### src/rtl/id_ex_operand_stage.sv
// ID/EX pipeline register with load-use hazard detection, write-back bypass on
// capture, and EX/MEM + MEM/WB operand forwarding feeding the ALU directly.
//
// Flow control: id_valid marks a real instruction in ID. When stall is high the
// upstream stages must hold PC and IF/ID so the same instruction is presented
// again next cycle. A bubble is loaded into EX in its place. ex_valid marks a
// real instruction in EX. Bubbles carry NOP_OP, NO_REG and zero controls, so
// anything downstream may ignore their data fields.
module id_ex_operand_stage #(
  parameter int unsigned       DATA_W = 16,
  parameter int unsigned       RA_W   = 4,
  parameter int unsigned       OP_W   = 4,
  parameter logic [OP_W-1:0]   NOP_OP = 4'hD,
  parameter logic [RA_W-1:0]   NO_REG = 4'hF
) (
  input  logic              clk,
  input  logic              rst,
  input  logic              id_valid,
  input  logic [OP_W-1:0]   id_op,
  input  logic [RA_W-1:0]   id_rs,
  input  logic [RA_W-1:0]   id_rt,
  input  logic [DATA_W-1:0] id_rs_val,
  input  logic [DATA_W-1:0] id_rt_val,
  input  logic              id_uses_rs,
  input  logic              id_uses_rt,
  input  logic [DATA_W-1:0] id_imm,
  input  logic              id_use_imm,
  input  logic [RA_W-1:0]   id_rd,
  input  logic              id_reg_write,
  input  logic              id_mem_read,
  input  logic              id_mem_write,
  input  logic              flush,
  input  logic              exmem_reg_write,
  input  logic              exmem_mem_read,
  input  logic [RA_W-1:0]   exmem_rd,
  input  logic [DATA_W-1:0] exmem_result,
  input  logic              memwb_reg_write,
  input  logic [RA_W-1:0]   memwb_rd,
  input  logic [DATA_W-1:0] memwb_result,
  output logic              stall,
  output logic              ex_valid,
  output logic [OP_W-1:0]   alu_op,
  output logic [DATA_W-1:0] alu_a,
  output logic [DATA_W-1:0] alu_b,
  output logic [DATA_W-1:0] ex_store_data,
  output logic [RA_W-1:0]   ex_rd,
  output logic              ex_reg_write,
  output logic              ex_mem_read,
  output logic              ex_mem_write
);

  // Latched operand state for the instruction in EX.
  logic [RA_W-1:0]   ex_rs;
  logic [RA_W-1:0]   ex_rt;
  logic [DATA_W-1:0] ex_rs_val;
  logic [DATA_W-1:0] ex_rt_val;
  logic [DATA_W-1:0] ex_imm;
  logic              ex_use_imm;

  // Capture-time values after the write-back bypass.
  logic [DATA_W-1:0] cap_rs_val;
  logic [DATA_W-1:0] cap_rt_val;
  logic              load_bubble;

  // Forwarded operands.
  logic [DATA_W-1:0] fwd_rs;
  logic [DATA_W-1:0] fwd_rt;

  // Load-use hazard: a load in EX whose destination the ID instruction reads.
  // The bubble it creates has mem_read=0, so a second stall cannot follow.
  always_comb begin
    stall = id_valid & ~flush & ex_valid & ex_mem_read & (ex_rd != NO_REG)
          & ((id_uses_rs & (id_rs == ex_rd)) | (id_uses_rt & (id_rt == ex_rd)));
  end

  // Write-back bypass: a register written by MEM/WB this cycle is read stale
  // from the register file, so take the write data instead.
  always_comb begin
    load_bubble = flush | stall | ~id_valid;
    cap_rs_val  = id_rs_val;
    cap_rt_val  = id_rt_val;
    if (memwb_reg_write && (memwb_rd != NO_REG) && (memwb_rd == id_rs))
      cap_rs_val = memwb_result;
    if (memwb_reg_write && (memwb_rd != NO_REG) && (memwb_rd == id_rt))
      cap_rt_val = memwb_result;
  end

  // ID/EX register: bubble on flush/stall/empty ID, otherwise capture ID.
  always_ff @(posedge clk or posedge rst) begin
    if (rst) begin
      ex_valid     <= 1'b0;
      alu_op       <= NOP_OP;
      ex_rd        <= NO_REG;
      ex_reg_write <= 1'b0;
      ex_mem_read  <= 1'b0;
      ex_mem_write <= 1'b0;
      ex_rs        <= '0;
      ex_rt        <= '0;
      ex_rs_val    <= '0;
      ex_rt_val    <= '0;
      ex_imm       <= '0;
      ex_use_imm   <= 1'b0;
    end else if (load_bubble) begin
      ex_valid     <= 1'b0;
      alu_op       <= NOP_OP;
      ex_rd        <= NO_REG;
      ex_reg_write <= 1'b0;
      ex_mem_read  <= 1'b0;
      ex_mem_write <= 1'b0;
    end else begin
      ex_valid     <= 1'b1;
      alu_op       <= id_op;
      ex_rd        <= id_rd;
      ex_reg_write <= id_reg_write;
      ex_mem_read  <= id_mem_read;
      ex_mem_write <= id_mem_write;
      ex_rs        <= id_rs;
      ex_rt        <= id_rt;
      ex_rs_val    <= cap_rs_val;
      ex_rt_val    <= cap_rt_val;
      ex_imm       <= id_imm;
      ex_use_imm   <= id_use_imm;
    end
  end

  // Operand forwarding: EX/MEM (non-load) beats MEM/WB beats latched value.
  // NO_REG is never a forwarding source.
  always_comb begin
    fwd_rs = ex_rs_val;
    fwd_rt = ex_rt_val;
    if (exmem_reg_write && !exmem_mem_read && (exmem_rd == ex_rs) && (ex_rs != NO_REG))
      fwd_rs = exmem_result;
    else if (memwb_reg_write && (memwb_rd == ex_rs) && (ex_rs != NO_REG))
      fwd_rs = memwb_result;
    if (exmem_reg_write && !exmem_mem_read && (exmem_rd == ex_rt) && (ex_rt != NO_REG))
      fwd_rt = exmem_result;
    else if (memwb_reg_write && (memwb_rd == ex_rt) && (ex_rt != NO_REG))
      fwd_rt = memwb_result;
  end

  // ALU operand select.
  always_comb begin
    alu_a         = fwd_rs;
    alu_b         = ex_use_imm ? ex_imm : fwd_rt;
    ex_store_data = fwd_rt;
  end

endmodule
### config.mk
export PLATFORM = asap7
export DESIGN_NAME = id_ex_operand_stage
export DESIGN_NICKNAME = d
export VERILOG_FILES = /design/src/rtl/id_ex_operand_stage.sv
export SDC_FILE = /design/constraint.sdc
export NUM_CORES = 1
export LEC_CHECK = 0
export ABC_AREA = 1
export BUFFER_PORTS_ARGS = -buffer_cell BUFx4_ASAP7_75t_R
export CAP_MARGIN = 10
export CORE_ASPECT_RATIO = 0.6
export CORE_MARGIN = 2
export CORE_UTILIZATION = 59
export CORNER = BC
export CTS_CLUSTER_SIZE = 25
export DETAILED_ROUTE_END_ITERATION = 10
export GPL_TIMING_DRIVEN = 0
export HOLD_SLACK_MARGIN = 8.0
export PLACE_DENSITY = 0.88
export SYNTH_ARGS = -nofsm -noshare
export SYNTH_HDL_FRONTEND = slang
export SYNTH_SLANG_ARGS = --single-unit
### constraint.sdc
# times in ps, capacitances in fF
create_clock -name clk -period 570 [get_ports clk]
set_input_delay 114 -clock clk [delete_from_list [all_inputs] [get_ports clk]]
set_output_delay 114 -clock clk [all_outputs]
set_load 0.5 [all_outputs]
==> results of run 1 <==
[cell families (layout without fill, tap and decap cells)]
family / Yosys count / after routing / synth area share, %
buffers and inverters: 191 / 384 / 11.8
AND/OR/NAND/NOR: 169 / 169 / 20.0
other: 1 / 69 / 0.0519
XOR/XNOR: 27 / 27 / 5.13
AO/OA/AOI/OAI: 231 / 231 / 32.0
flip-flops: 69 / 69 / 31.0
[final cells by class]
type | count | area (sq um) | share of cell area (%)
plain buffers | 41 | 3.31 | 3.03
flip-flops and latches | 69 | 26.2 | 23.9
repair buffers | 177 | 18.3 | 16.7
clock inverters | 7 | 0.875 | 0.800
tie cells | 69 | 3.02 | 2.76
clock buffers | 9 | 0.919 | 0.840
inverters | 150 | 6.63 | 6.07
well taps | 66 | 1.92 | 1.76
multi-input cells | 427 | 48.2 | 44.1
[registers in the layout, summed over array words and instances (netlist names)]
signal        cells
ex_imm           16
ex_rs_val        16
ex_rt_val        16
alu_op            4
ex_rd             4
ex_rs             4
ex_rt             4
ex_mem_read       1
ex_mem_write      1
ex_reg_write      1
ex_use_imm        1
ex_valid          1
[cells in the final DEF, fill, tap and decap left out]
master	n
INVx1	147
OAI22x1	1
BUFx16f	1
NOR3x2	1
BUFx2	25
AOI21x1	52
BUFx4f	3
AND3x1	2
OAI21x1	178
OR2x2	7
XNOR2x2	21
NAND3x1	21
NAND3x2	1
DFFASRHQNx1	69
AND2x2	42
BUFx3	13
NAND2x1	54
INVx2	1
NOR2x1	35
BUFx4	185
XOR2x2	6
TIEHIx1	69
INVx5	4
NOR2x2	2
INVx3	4
OR4x1	4
CKINVDCx5p33	1
[per-layer routing]
metal	vias up	global-route usage (%)	share of wire (%)
M7	-	0	0
M6	0	0	0
M5	2	3.49	4.9
M4	112	5.43	18
M3	653	19.0	41
M2	3666	26.4	36
M1	2581	-	-
[worst register-to-register path, stage by stage, from the launching register on]
cell and delay, ps:
DFFASRHQNx1 58, XNOR2x2 32, NOR2x1 10, NAND3x1 9
AOI21x1 28, NOR2x2 23, INVx3 20, BUFx3 27
OR2x2 21
[power breakdown]
part           internal, W  switching, W  leakage [nW]
combinational     0.000137      0.000141          51.2
clock            0.0000470     0.0000799          1.20
sequential        0.000170     0.0000114          7.95
[through the flow]
step | area [sq um] | hold WS [ps]
global route | 109 | 45.4
floorplan | 87.3 | 42.8
finish | 109 | 43.5
detailed placement | 108 | 43.9
global placement | 107 | 43.7
CTS | 109 | 43.9
[final timing paths]
check	from	endpoint	slack, ps
max in group asynchronous	rst	ex_rd[0]$_DFF_PP1_	377
worst max-delay path	exmem_reg_write	alu_b[9]	146
worst min-delay path	ex_rt_val[13]$_DFFE_PP0N_	ex_rt_val[13]$_DFFE_PP0N_	44
worst max register to register	ex_rd[2]$_DFF_PP1_	alu_op[2]$_DFF_PP1_	331
min in group asynchronous	rst	ex_imm[2]$_DFFE_PP0N_	93
worst min register to register	ex_rt_val[13]$_DFFE_PP0N_	ex_rt_val[13]$_DFFE_PP0N_	44
[cell usage after synthesis, types with 3 or more instances]
master / n
BUFx2: 25
XOR2x2: 6
OR2x2: 7
XNOR2x2: 21
BUFx4f: 3
BUFx3: 13
INVx1: 148
OR4x1: 4
NAND2x1: 54
DFFASRHQNx1: 69
AOI21x1: 52
NAND3x1: 21
OAI21x1: 178
NOR2x1: 35
AND2x2: 42
==> impl_summary.txt, run 1 <==
----------------------------------------------------
[Die]
  Vertical extent of the die ... 13.3 um
  Top-level port count ... 178
  Die width ... 19.4 um
  Die outline area ... 258 sq um
  Initial Util ... between 60 and 70%
  Num rows ... 33
  Area inside the core boundary ... 137 sq um

[Finish]
  Area growth from synthesis to layout ... 29.6%
  Post-layout instance count excluding filler cells ... a little over 1000
  Share of post-route cells with drive strength above 1 ... between 30% and 40%
  Antenna fix cells ... 0
  Final core utilization ... 80.0%
  Count of nets after finishing ... roughly 1100
  Filler instances ... around 660

[Synth]
  Area fraction of the dominant cell type after synthesis ... 31.0%
  Average cell area after synthesis ... 0.123 sq um
  Library cell occupying the most area in the post-synthesis netlist ... DFFASRHQNx1
  Post-Synthesis Cells ... slightly below 700
  Fraction of the yosys area taken by sequential cells ... 31.0%
  Cell area after synthesis ... around 84 sq um
  Dominant register cell in the synthesized netlist ... DFFASRHQNx1
  Largest cells by area after synthesis ... DFFASRHQNx1 (31%), OAI21x1 (25%), INVx1 (7.7%), AOI21x1 (7.2%), NAND2x1 (5.6%)
  Yosys synthesis warning count ... 1
  Total of flip-flops plus latches after synthesis ... 69
  Post-synth ARST share ... 100%
  Distinct cell type count of the synthesized netlist ... 22

[CTS]
  Max Root-Sink Buffers ... 2
  Cts-stage hold buffer count ... 0
  Root Buffer Master ... BUFx4
  TritonCTS clock tree ... built
  Clock tree sinks ... 69
  Deepest level of the CTS H-tree ... 3
  Latest clock arrival within the worst-skew pair ... around 48 ps
  Clock-pin slew reported for the worst setup and hold paths after clock tree synthesis ... between 15 and 20 ps
  Number of buffers inserted during clock tree synthesis ... 9
  Total setup buffers inserted after CTS ... 0
  # resized after CTS ... 0

[STA]
  Highest achievable clock rate ... 2360 MHz
  Final critical-path setup slack ... roughly 150 ps
  Total of endpoints with negative setup slack in the final report ... 0
  Total negative setup slack ... 0 ps
  Unrepaired setup endpoints after global routing ... false
  Post-route fraction of the period consumed by the critical path ... about three quarters
  Slew at the pin closest to its max-slew limit ... 129 ps
  Relative slew slack ... 59.6%
  Clock Skews ... approximately 3.7 ps
  Max-slew violation count ... 0
  Crit path time final ... 424 ps
  Final Hold Violating Endpoints ... 0

[Power and ir drop]
  Power density cells ... ~5400 mW/mm^2
  Maximum vdd ir drop ... approximately 2.0 mV
  Power after layout ... 0.000586 W
  Leakage power of the design ... between 60 and 70 nW

[Worst setup path]
  CP Capture Type ... output pin
  Type of the setup path with the least slack ... in -> out
  Largest driver fanout on the critical path ... 10
  Nature of the critical path startpoint ... primary input
  Cell with the largest stage delay on the worst path ... BUFx4f
  CP required ... between 400 and 500 ps
  Worst path depth ... 12
  Signal arrival time at the worst endpoint ... about 310 ps
  Worst reg-to-reg path cell count ... 8
  Cell type group with the largest total delay on the critical path ... buffers and inverters
  CP cell instances ... BUFx4 -> INVx1 -> NOR2x1 -> NAND2x1 -> NOR2x1 -> AND2x2 -> BUFx3 -> BUFx4f -> NAND3x1 -> OAI21x1 -> AOI21x1 -> BUFx4
  Delay of the slowest cell on the worst path ... about 25 ps
  Number of buffer and inverter instances along the worst setup path ... 5

[Placed design]
  Placed wire-length estimate ... 2000 um
  Placed instance count ... 999
  Minimum setup slack after placement ... 148 ps
  Number of port buffers ... approximately 180
  Routability-driven placement congestion ratio ... 0.588

[Route]
  M2 wire length ... 840 um
  Routed length per placed instance ... ~2.3 um
  Drt first pass iters ... 3
  Detailed-route DRC error count ... 0
  Remaining number of nets flagged by the antenna check after routing ... 0
  Count of vias placed by the detailed router ... approximately 7000
  Total Routed Length ... roughly 2400 um
  Routed wire length on M4 ... ~420 um
  Via density per instance ... 6.91
  Length of routed M3 wiring ... 981 um
  Violation count after the first detailed-route iteration ... between 100 and 150

[GRT]
  Remaining global-route overflow ... 0
  GRT Util Overall ... 11.0%
  Global-route wire length before repair ... ~3600 um
  Via count of the first global-routing pass ... 6543
  Largest net degree at the start of global routing ... 37

[Worst hold path]
  Type of the worst min-delay path ... reg -> reg
  Worst Hold Path Cells ... 3

[Run status]
  Result of the run ... complete, no violations

[Flow run]
  Maxcap violations ... 0

----------------------------------------------------
No activity file was read; power rests on OpenSTA's default activity.
==> inputs of run 2 (changes only) <==
Settings changed: CORE_UTILIZATION 59 to 55, PLACE_DENSITY 0.88 to 0.83.
Clock period 570 ps to 420 ps, I/O delays scaled along.
==> run 2 against run 1 <==
Effect of this change: core utilization shrank 5.2 points; die area grew 5.4%; sequential share of layout area is the same; first-iteration DRC count shrank 34%; flip-flop and latch count is the same; clock skew shrank 0.45 ps; clock power grew 46%; cell count is essentially flat; global-route usage shrank 0.47 points; wire length grew 0.47%.
==> impl_summary.txt, run 2 (synthesized netlist as in run 1, its figures left out) <==
----------------------------------------------------
[Run status]
  Result of the run ... complete, no violations

[Die]
  Die width ... about 20 um
  Num rows ... 34
  Vertical extent of the die ... about 14 um
  Area inside the core boundary ... 146 sq um
  Initial Util ... 57.7%
  Die outline area ... ~270 sq um
  Top-level port count ... 178

[Worst hold path]
  Worst Hold Path Cells ... 3
  Hold Crit Start ... ex_rt_val[12]$_DFFE_PP0N_
  Type of the worst min-delay path ... reg -> reg
  Hold Path End ... ex_rt_val[12]$_DFFE_PP0N_

[Finish]
  Count of nets after finishing ... ~1100
  Area growth from synthesis to layout ... 29.6%
  Post-layout instance count excluding filler cells ... approximately 1000
  Most common cell after layout, fill and taps aside ... BUFx4
  Post-route cell area ... roughly 110 sq um
  Commonest non-fill, non-tap cells in the layout ... BUFx4 (185), OAI21x1 (178), INVx1 (147)
  Share of post-route cells with drive strength above 1 ... 33.3%
  Largest registers ranked by flip-flop count ... ex_imm x16, ex_rs_val x16, ex_rt_val x16
  Antenna fix cells ... 0

[CTS]
  TritonCTS clock tree ... built
  Number of buffers inserted during clock tree synthesis ... 9
  # resized after CTS ... 0
  Max Root-Sink Buffers ... 2
  Deepest level of the CTS H-tree ... 3
  Clock tree sinks ... 69
  Root Buffer Master ... BUFx4
  Latest clock arrival within the worst-skew pair ... between 40 and 50 ps
  Total setup buffers inserted after CTS ... 0
  Clock-pin slew reported for the worst setup and hold paths after clock tree synthesis ... 18 ps
  Cts-stage hold buffer count ... 0

[STA]
  Relative slew slack ... 58.7%
  Crit path time final ... around 370 ps
  Clock Skews ... 3.27 ps
  Highest achievable clock rate ... about 2700 MHz
  Slew at the pin closest to its max-slew limit ... 132 ps
  Total negative setup slack ... 0 ps
  Max-slew violation count ... 0
  Total of endpoints with negative setup slack in the final report ... 0
  Final Hold Violating Endpoints ... 0
  Post-route fraction of the period consumed by the critical path ... 87.1%
  Worst Hold Slack ... about 44 ps
  Unrepaired setup endpoints after global routing ... false

[Route]
  Routed length per placed instance ... 2.34 um
  Total Routed Length ... 2380 um
  Drt first pass iters ... 3
  Violation count after the first detailed-route iteration ... 96
  Via density per instance ... about 6.9
  Count of vias placed by the detailed router ... 6962
  Detailed-route DRC error count ... 0
  Remaining number of nets flagged by the antenna check after routing ... 0

[Worst setup path]
  Worst reg-to-reg path cell count ... 8
  CP Capture Type ... output pin
  Signal arrival time at the worst endpoint ... ~280 ps
  Nature of the critical path startpoint ... register
  Type of the setup path with the least slack ... reg -> out
  End of the worst register-to-register path ... alu_op[2]$_DFF_PP1_
  CP required ... about 340 ps
  Worst reg2reg startpoint ... ex_rd[2]$_DFF_PP1_
  Register-to-register path setup slack ... about 190 ps
  Largest driver fanout on the critical path ... 10

[Power and ir drop]
  Leakage power of the design ... slightly above 60 nW
  Power density cells ... 7400 mW/mm^2
  Maximum vdd ir drop ... approximately 2.6 mV

[GRT]
  Global-route wire length before repair ... 3620 um
  Remaining global-route overflow ... 0
  Largest net degree at the start of global routing ... 37
  Via count of the first global-routing pass ... 6440
  GRT Util Overall ... a little over a tenth

[Placed design]
  Placed instance count ... 1001
  Placed wire-length estimate ... between 2000 and 2500 um
  Placed Instance Area ... about 110 sq um
  Routability-driven placement congestion ratio ... around 0.57
  Number of port buffers ... 176

[Flow run]
  Maxcap violations ... 0

----------------------------------------------------
[run 2: cell count changes in the layout (fill, tap and decap cells not counted)]
cell / delta
INVx5: -3
BUFx12: +2
INVx4: +2
CKINVDCx5p33: -1
INVx3: -1
[run 2: final cells by class]
type,instances,area [sq um]
fill,785,36.9
multi-input combinational,427,48.2
clock inverter,4,0.350
inverter,150,6.63
tap,68,1.98
tie,69,3.02
sequential,69,26.2
timing repair buffer,177,18.3
buffer,41,3.31
clock buffer,11,1.39
[run 2: report_power, final]
part | total [W] | switching [W] | leakage (nW) | internal [W]
Clock | 0.000186 | 0.0000971 | 1.40 | 0.0000891
Sequential | 0.000246 | 0.0000156 | 7.95 | 0.000231
Combinational | 0.000377 | 0.000191 | 51.2 | 0.000186
[run 2: per-stage QoR]
step,util (%),total power [W],setup WS (ps)
finish,74.8,0.000809,54.0
global route,74.8,0.000836,42.6
CTS,74.8,0.000811,54.6
detailed placement,73.6,0.000629,59.0
global placement,73.3,0.000623,62.5
floorplan,-,0.000488,111
[run 2: worst max-delay path by stage]
stage / from / end / slack [ps]
floorplan: memwb_rd[1] / alu_a[10] / 111
global placement: exmem_reg_write / alu_b[6] / 63
detailed placement: exmem_reg_write / alu_b[9] / 59
CTS: ex_rt[0]$_DFFE_PP0N_ / alu_b[9] / 55
global route: ex_rt[0]$_DFFE_PP0N_ / alu_b[10] / 43
finish: ex_rt[0]$_DFFE_PP0N_ / alu_b[9] / 54
[run 2: layer usage]
layer  GRT usage, %  wire length (um)  share of wire (%)  vias up
M2             25.1               884                 37     3691
M1                -                 -                  -     2580
M7                0                 0                  0        -
M6                0                 0                  0        0
M4             5.61               398                 17      102
M3             17.9               966                 41      589
M5             3.30               126                5.3        0
[run 2: critical path, cell delays in order (launching register included)]
cell and delay (ps):
DFFASRHQNx1 60, AND2x2 23, NOR3x2 23, NAND3x2 35, BUFx4f 29, OAI21x1 12
OAI21x1 16, AOI21x1 9, BUFx4 21
==> inputs of run 3 (changes only) <==
Settings changed: BUFFER_PORTS_ARGS -buffer_cell BUFx4_ASAP7_75t_R to -buffer_cell BUFx2_ASAP7_75t_R.
==> run 3 against run 2 <==
Effect of this change: flip-flop and latch count did not move; sequential power barely moved; wire length fell by 2.7%; maximum frequency rose by 0.81%; sequential share of layout area rose by 1.1 points; via count fell by 1.1%; cell count barely moved; largest power group unchanged; combinational power fell by 11%; first-iteration DRC count rose by 66%; hold slack got worse by 0.52 ps.
==> impl_summary.txt, run 3 (synthesized netlist as in run 1, its figures left out) <==
----------------------------------------------------
[Run status]
  Result of the run ... complete, no violations

[Die]
  Initial Util ... roughly 58%
  Top-level port count ... 178
  Die width ... about 20 um
  Area inside the core boundary ... between 100 and 150 sq um
  Num rows ... 34
  Die outline area ... 272 sq um
  Vertical extent of the die ... about 14 um

[Placed design]
  Routability-driven placement congestion ratio ... 0.576
  Placed wire-length estimate ... 1930 um
  Placed Instance Area ... a little over 100 sq um
  Minimum setup slack after placement ... around 70 ps
  Number of port buffers ... roughly 180

[Finish]
  Most common cell after layout, fill and taps aside ... BUFx2
  Post-route cell area ... ~100 sq um
  Count of nets after finishing ... 1061
  Share of post-route cells with drive strength above 1 ... between 30% and 40%
  Area growth from synthesis to layout ... 23.9%
  Antenna fix cells ... 0
  Total area of multi-input combinational cells ... 48.2 sq um
  Final core utilization ... 71.5%
  Commonest non-fill, non-tap cells in the layout ... BUFx2 (201), OAI21x1 (178), INVx1 (147)
  Largest registers ranked by flip-flop count ... ex_imm x16, ex_rs_val x16, ex_rt_val x16
  Filler instances ... between 800 and 900
  Combined flip-flop and latch cell area ... 26.2 sq um

[GRT]
  GR M4 Demand/Resource ... under 10%
  M2 demand-to-capacity share in global routing ... between 20% and 30%
  Global Route M3 Usage ... between 10% and 20%
  Remaining global-route overflow ... 0
  Via count of the first global-routing pass ... 6252
  Largest net degree at the start of global routing ... 40
  GRT Util Overall ... about a tenth
  Global-route wire length before repair ... ~3500 um
  Busiest metal layer after global routing ... M2

[STA]
  Clock Skews ... 3.66 ps
  Crit path time final ... about 360 ps
  Total negative setup slack ... 0 ps
  Slew at the pin closest to its max-slew limit ... 116 ps
  Highest achievable clock rate ... about 2800 MHz
  Final Hold Violating Endpoints ... 0
  Total of endpoints with negative setup slack in the final report ... 0
  Worst Hold Slack ... approximately 44 ps
  Relative slew slack ... a little under two thirds
  Post-route fraction of the period consumed by the critical path ... between 80 and 90%
  Max-slew violation count ... 0
  Unrepaired setup endpoints after global routing ... false
  Final critical-path setup slack ... approximately 57 ps

[Worst hold path]
  Hold Path End ... ex_imm[2]$_DFFE_PP0N_
  Hold Crit Start ... id_imm[2]
  Worst Hold Path Cells ... 3
  Type of the worst min-delay path ... in -> reg

[CTS]
  Clock tree sinks ... between 60 and 70
  Deepest level of the CTS H-tree ... 3
  Latest clock arrival within the worst-skew pair ... around 49 ps
  Cts-stage hold buffer count ... 0
  Number of buffers inserted during clock tree synthesis ... 9
  Root Buffer Master ... BUFx4
  Max Root-Sink Buffers ... 2
  Total setup buffers inserted after CTS ... 0
  Clock-pin slew reported for the worst setup and hold paths after clock tree synthesis ... roughly 20 ps
  TritonCTS clock tree ... built
  # resized after CTS ... 0

[Worst setup path]
  Cell with the largest stage delay on the worst path ... DFFASRHQNx1
  Worst reg2reg startpoint ... ex_rd[2]$_DFF_PP1_
  Origin of the worst setup path ... ex_rt[1]$_DFFE_PP0N_
  Signal arrival time at the worst endpoint ... between 200 and 300 ps
  CP required ... between 300 and 400 ps
  Type of the setup path with the least slack ... reg -> out
  Largest driver fanout on the critical path ... 10
  CP most frequent cell ... OAI21x1
  CP Capture Type ... output pin
  Delay of the slowest cell on the worst path ... 61 ps
  CP cell instances ... NOR2x1 -> NOR3x2 -> NAND3x2 -> BUFx4f -> OAI21x1 -> OAI21x1 -> AOI21x1 -> BUFx2
  Nature of the critical path startpoint ... register
  End of the worst register-to-register path ... ex_rt_val[12]$_DFFE_PP0N_
  Worst reg-to-reg path cell count ... 8
  Register-to-register path setup slack ... between 150 and 200 ps

[Power and ir drop]
  Leakage power of the design ... 54.9 nW
  Power density cells ... around 7500 mW/mm^2
  Maximum vdd ir drop ... 2.58 mV

[Route]
  Count of vias placed by the detailed router ... roughly 7000
  Remaining number of nets flagged by the antenna check after routing ... 0
  Routed length per placed instance ... 2.27 um
  Via density per instance ... 6.77
  Detailed-route DRC error count ... 0
  Drt first pass iters ... 4
  Total Routed Length ... 2310 um
  Violation count after the first detailed-route iteration ... 159

[Flow run]
  Maxcap violations ... 0

----------------------------------------------------
-- run 3: cell types whose count changed in the layout (fill, tap and decap cells not counted), sizes merged --
cell     previous run  this run
CKINVDC             0         1
-- run 3: worst max path at each step --
stage	endpoint
after global placement	alu_a[14]
after global routing	alu_b[11]
after floorplan	alu_a[10]
final	alu_b[6]
after CTS	alu_b[11]
after detailed placement	alu_b[11]
-- run 3: per-layer routing --
| layer | routed length, um | share of wire [%] | up-vias |
|---|---|---|---|
| M1 | - | - | 2581 |
| M2 | 872 | 38 | 3563 |
| M3 | 883 | 38 | 637 |
| M4 | 425 | 18 | 101 |
| M5 | 128 | 5.5 | 0 |
| M6 | 0 | 0 | 0 |
| M7 | 0 | 0 | - |
-- run 3: final cells by class --
type	instances	area share, %
multi-input cells	427	46.1
tie cells	69	2.89
well taps	68	1.90
flip-flops and latches	69	25.0
plain buffers	41	3.17
clock buffers	11	1.33
inverters	150	6.35
repair buffers	177	12.6
clock inverters	5	0.642
-- run 3: stage by stage --
stage	total power, W	std cells
after floorplan	0.000488	756
after global placement	0.000585	1000
after detailed placement	0.000589	1001
after CTS	0.000780	1017
after global routing	0.000807	1017
final	0.000779	1017
-- run 3: worst max-delay path: cells and delay by family, from the launching register on --
kind            cells  cell delay [ps]
simple gates        3               83
flops               1               61
buf+inv             2               45
compound gates      3               36
-- run 3: report_power, final --
part	internal [W]	total [W]	switching, W
Combinational	0.000147	0.000337	0.000190
Clock	0.0000915	0.000196	0.000104
Sequential	0.000231	0.000246	0.0000152
Total	0.000469	0.000779	0.000309
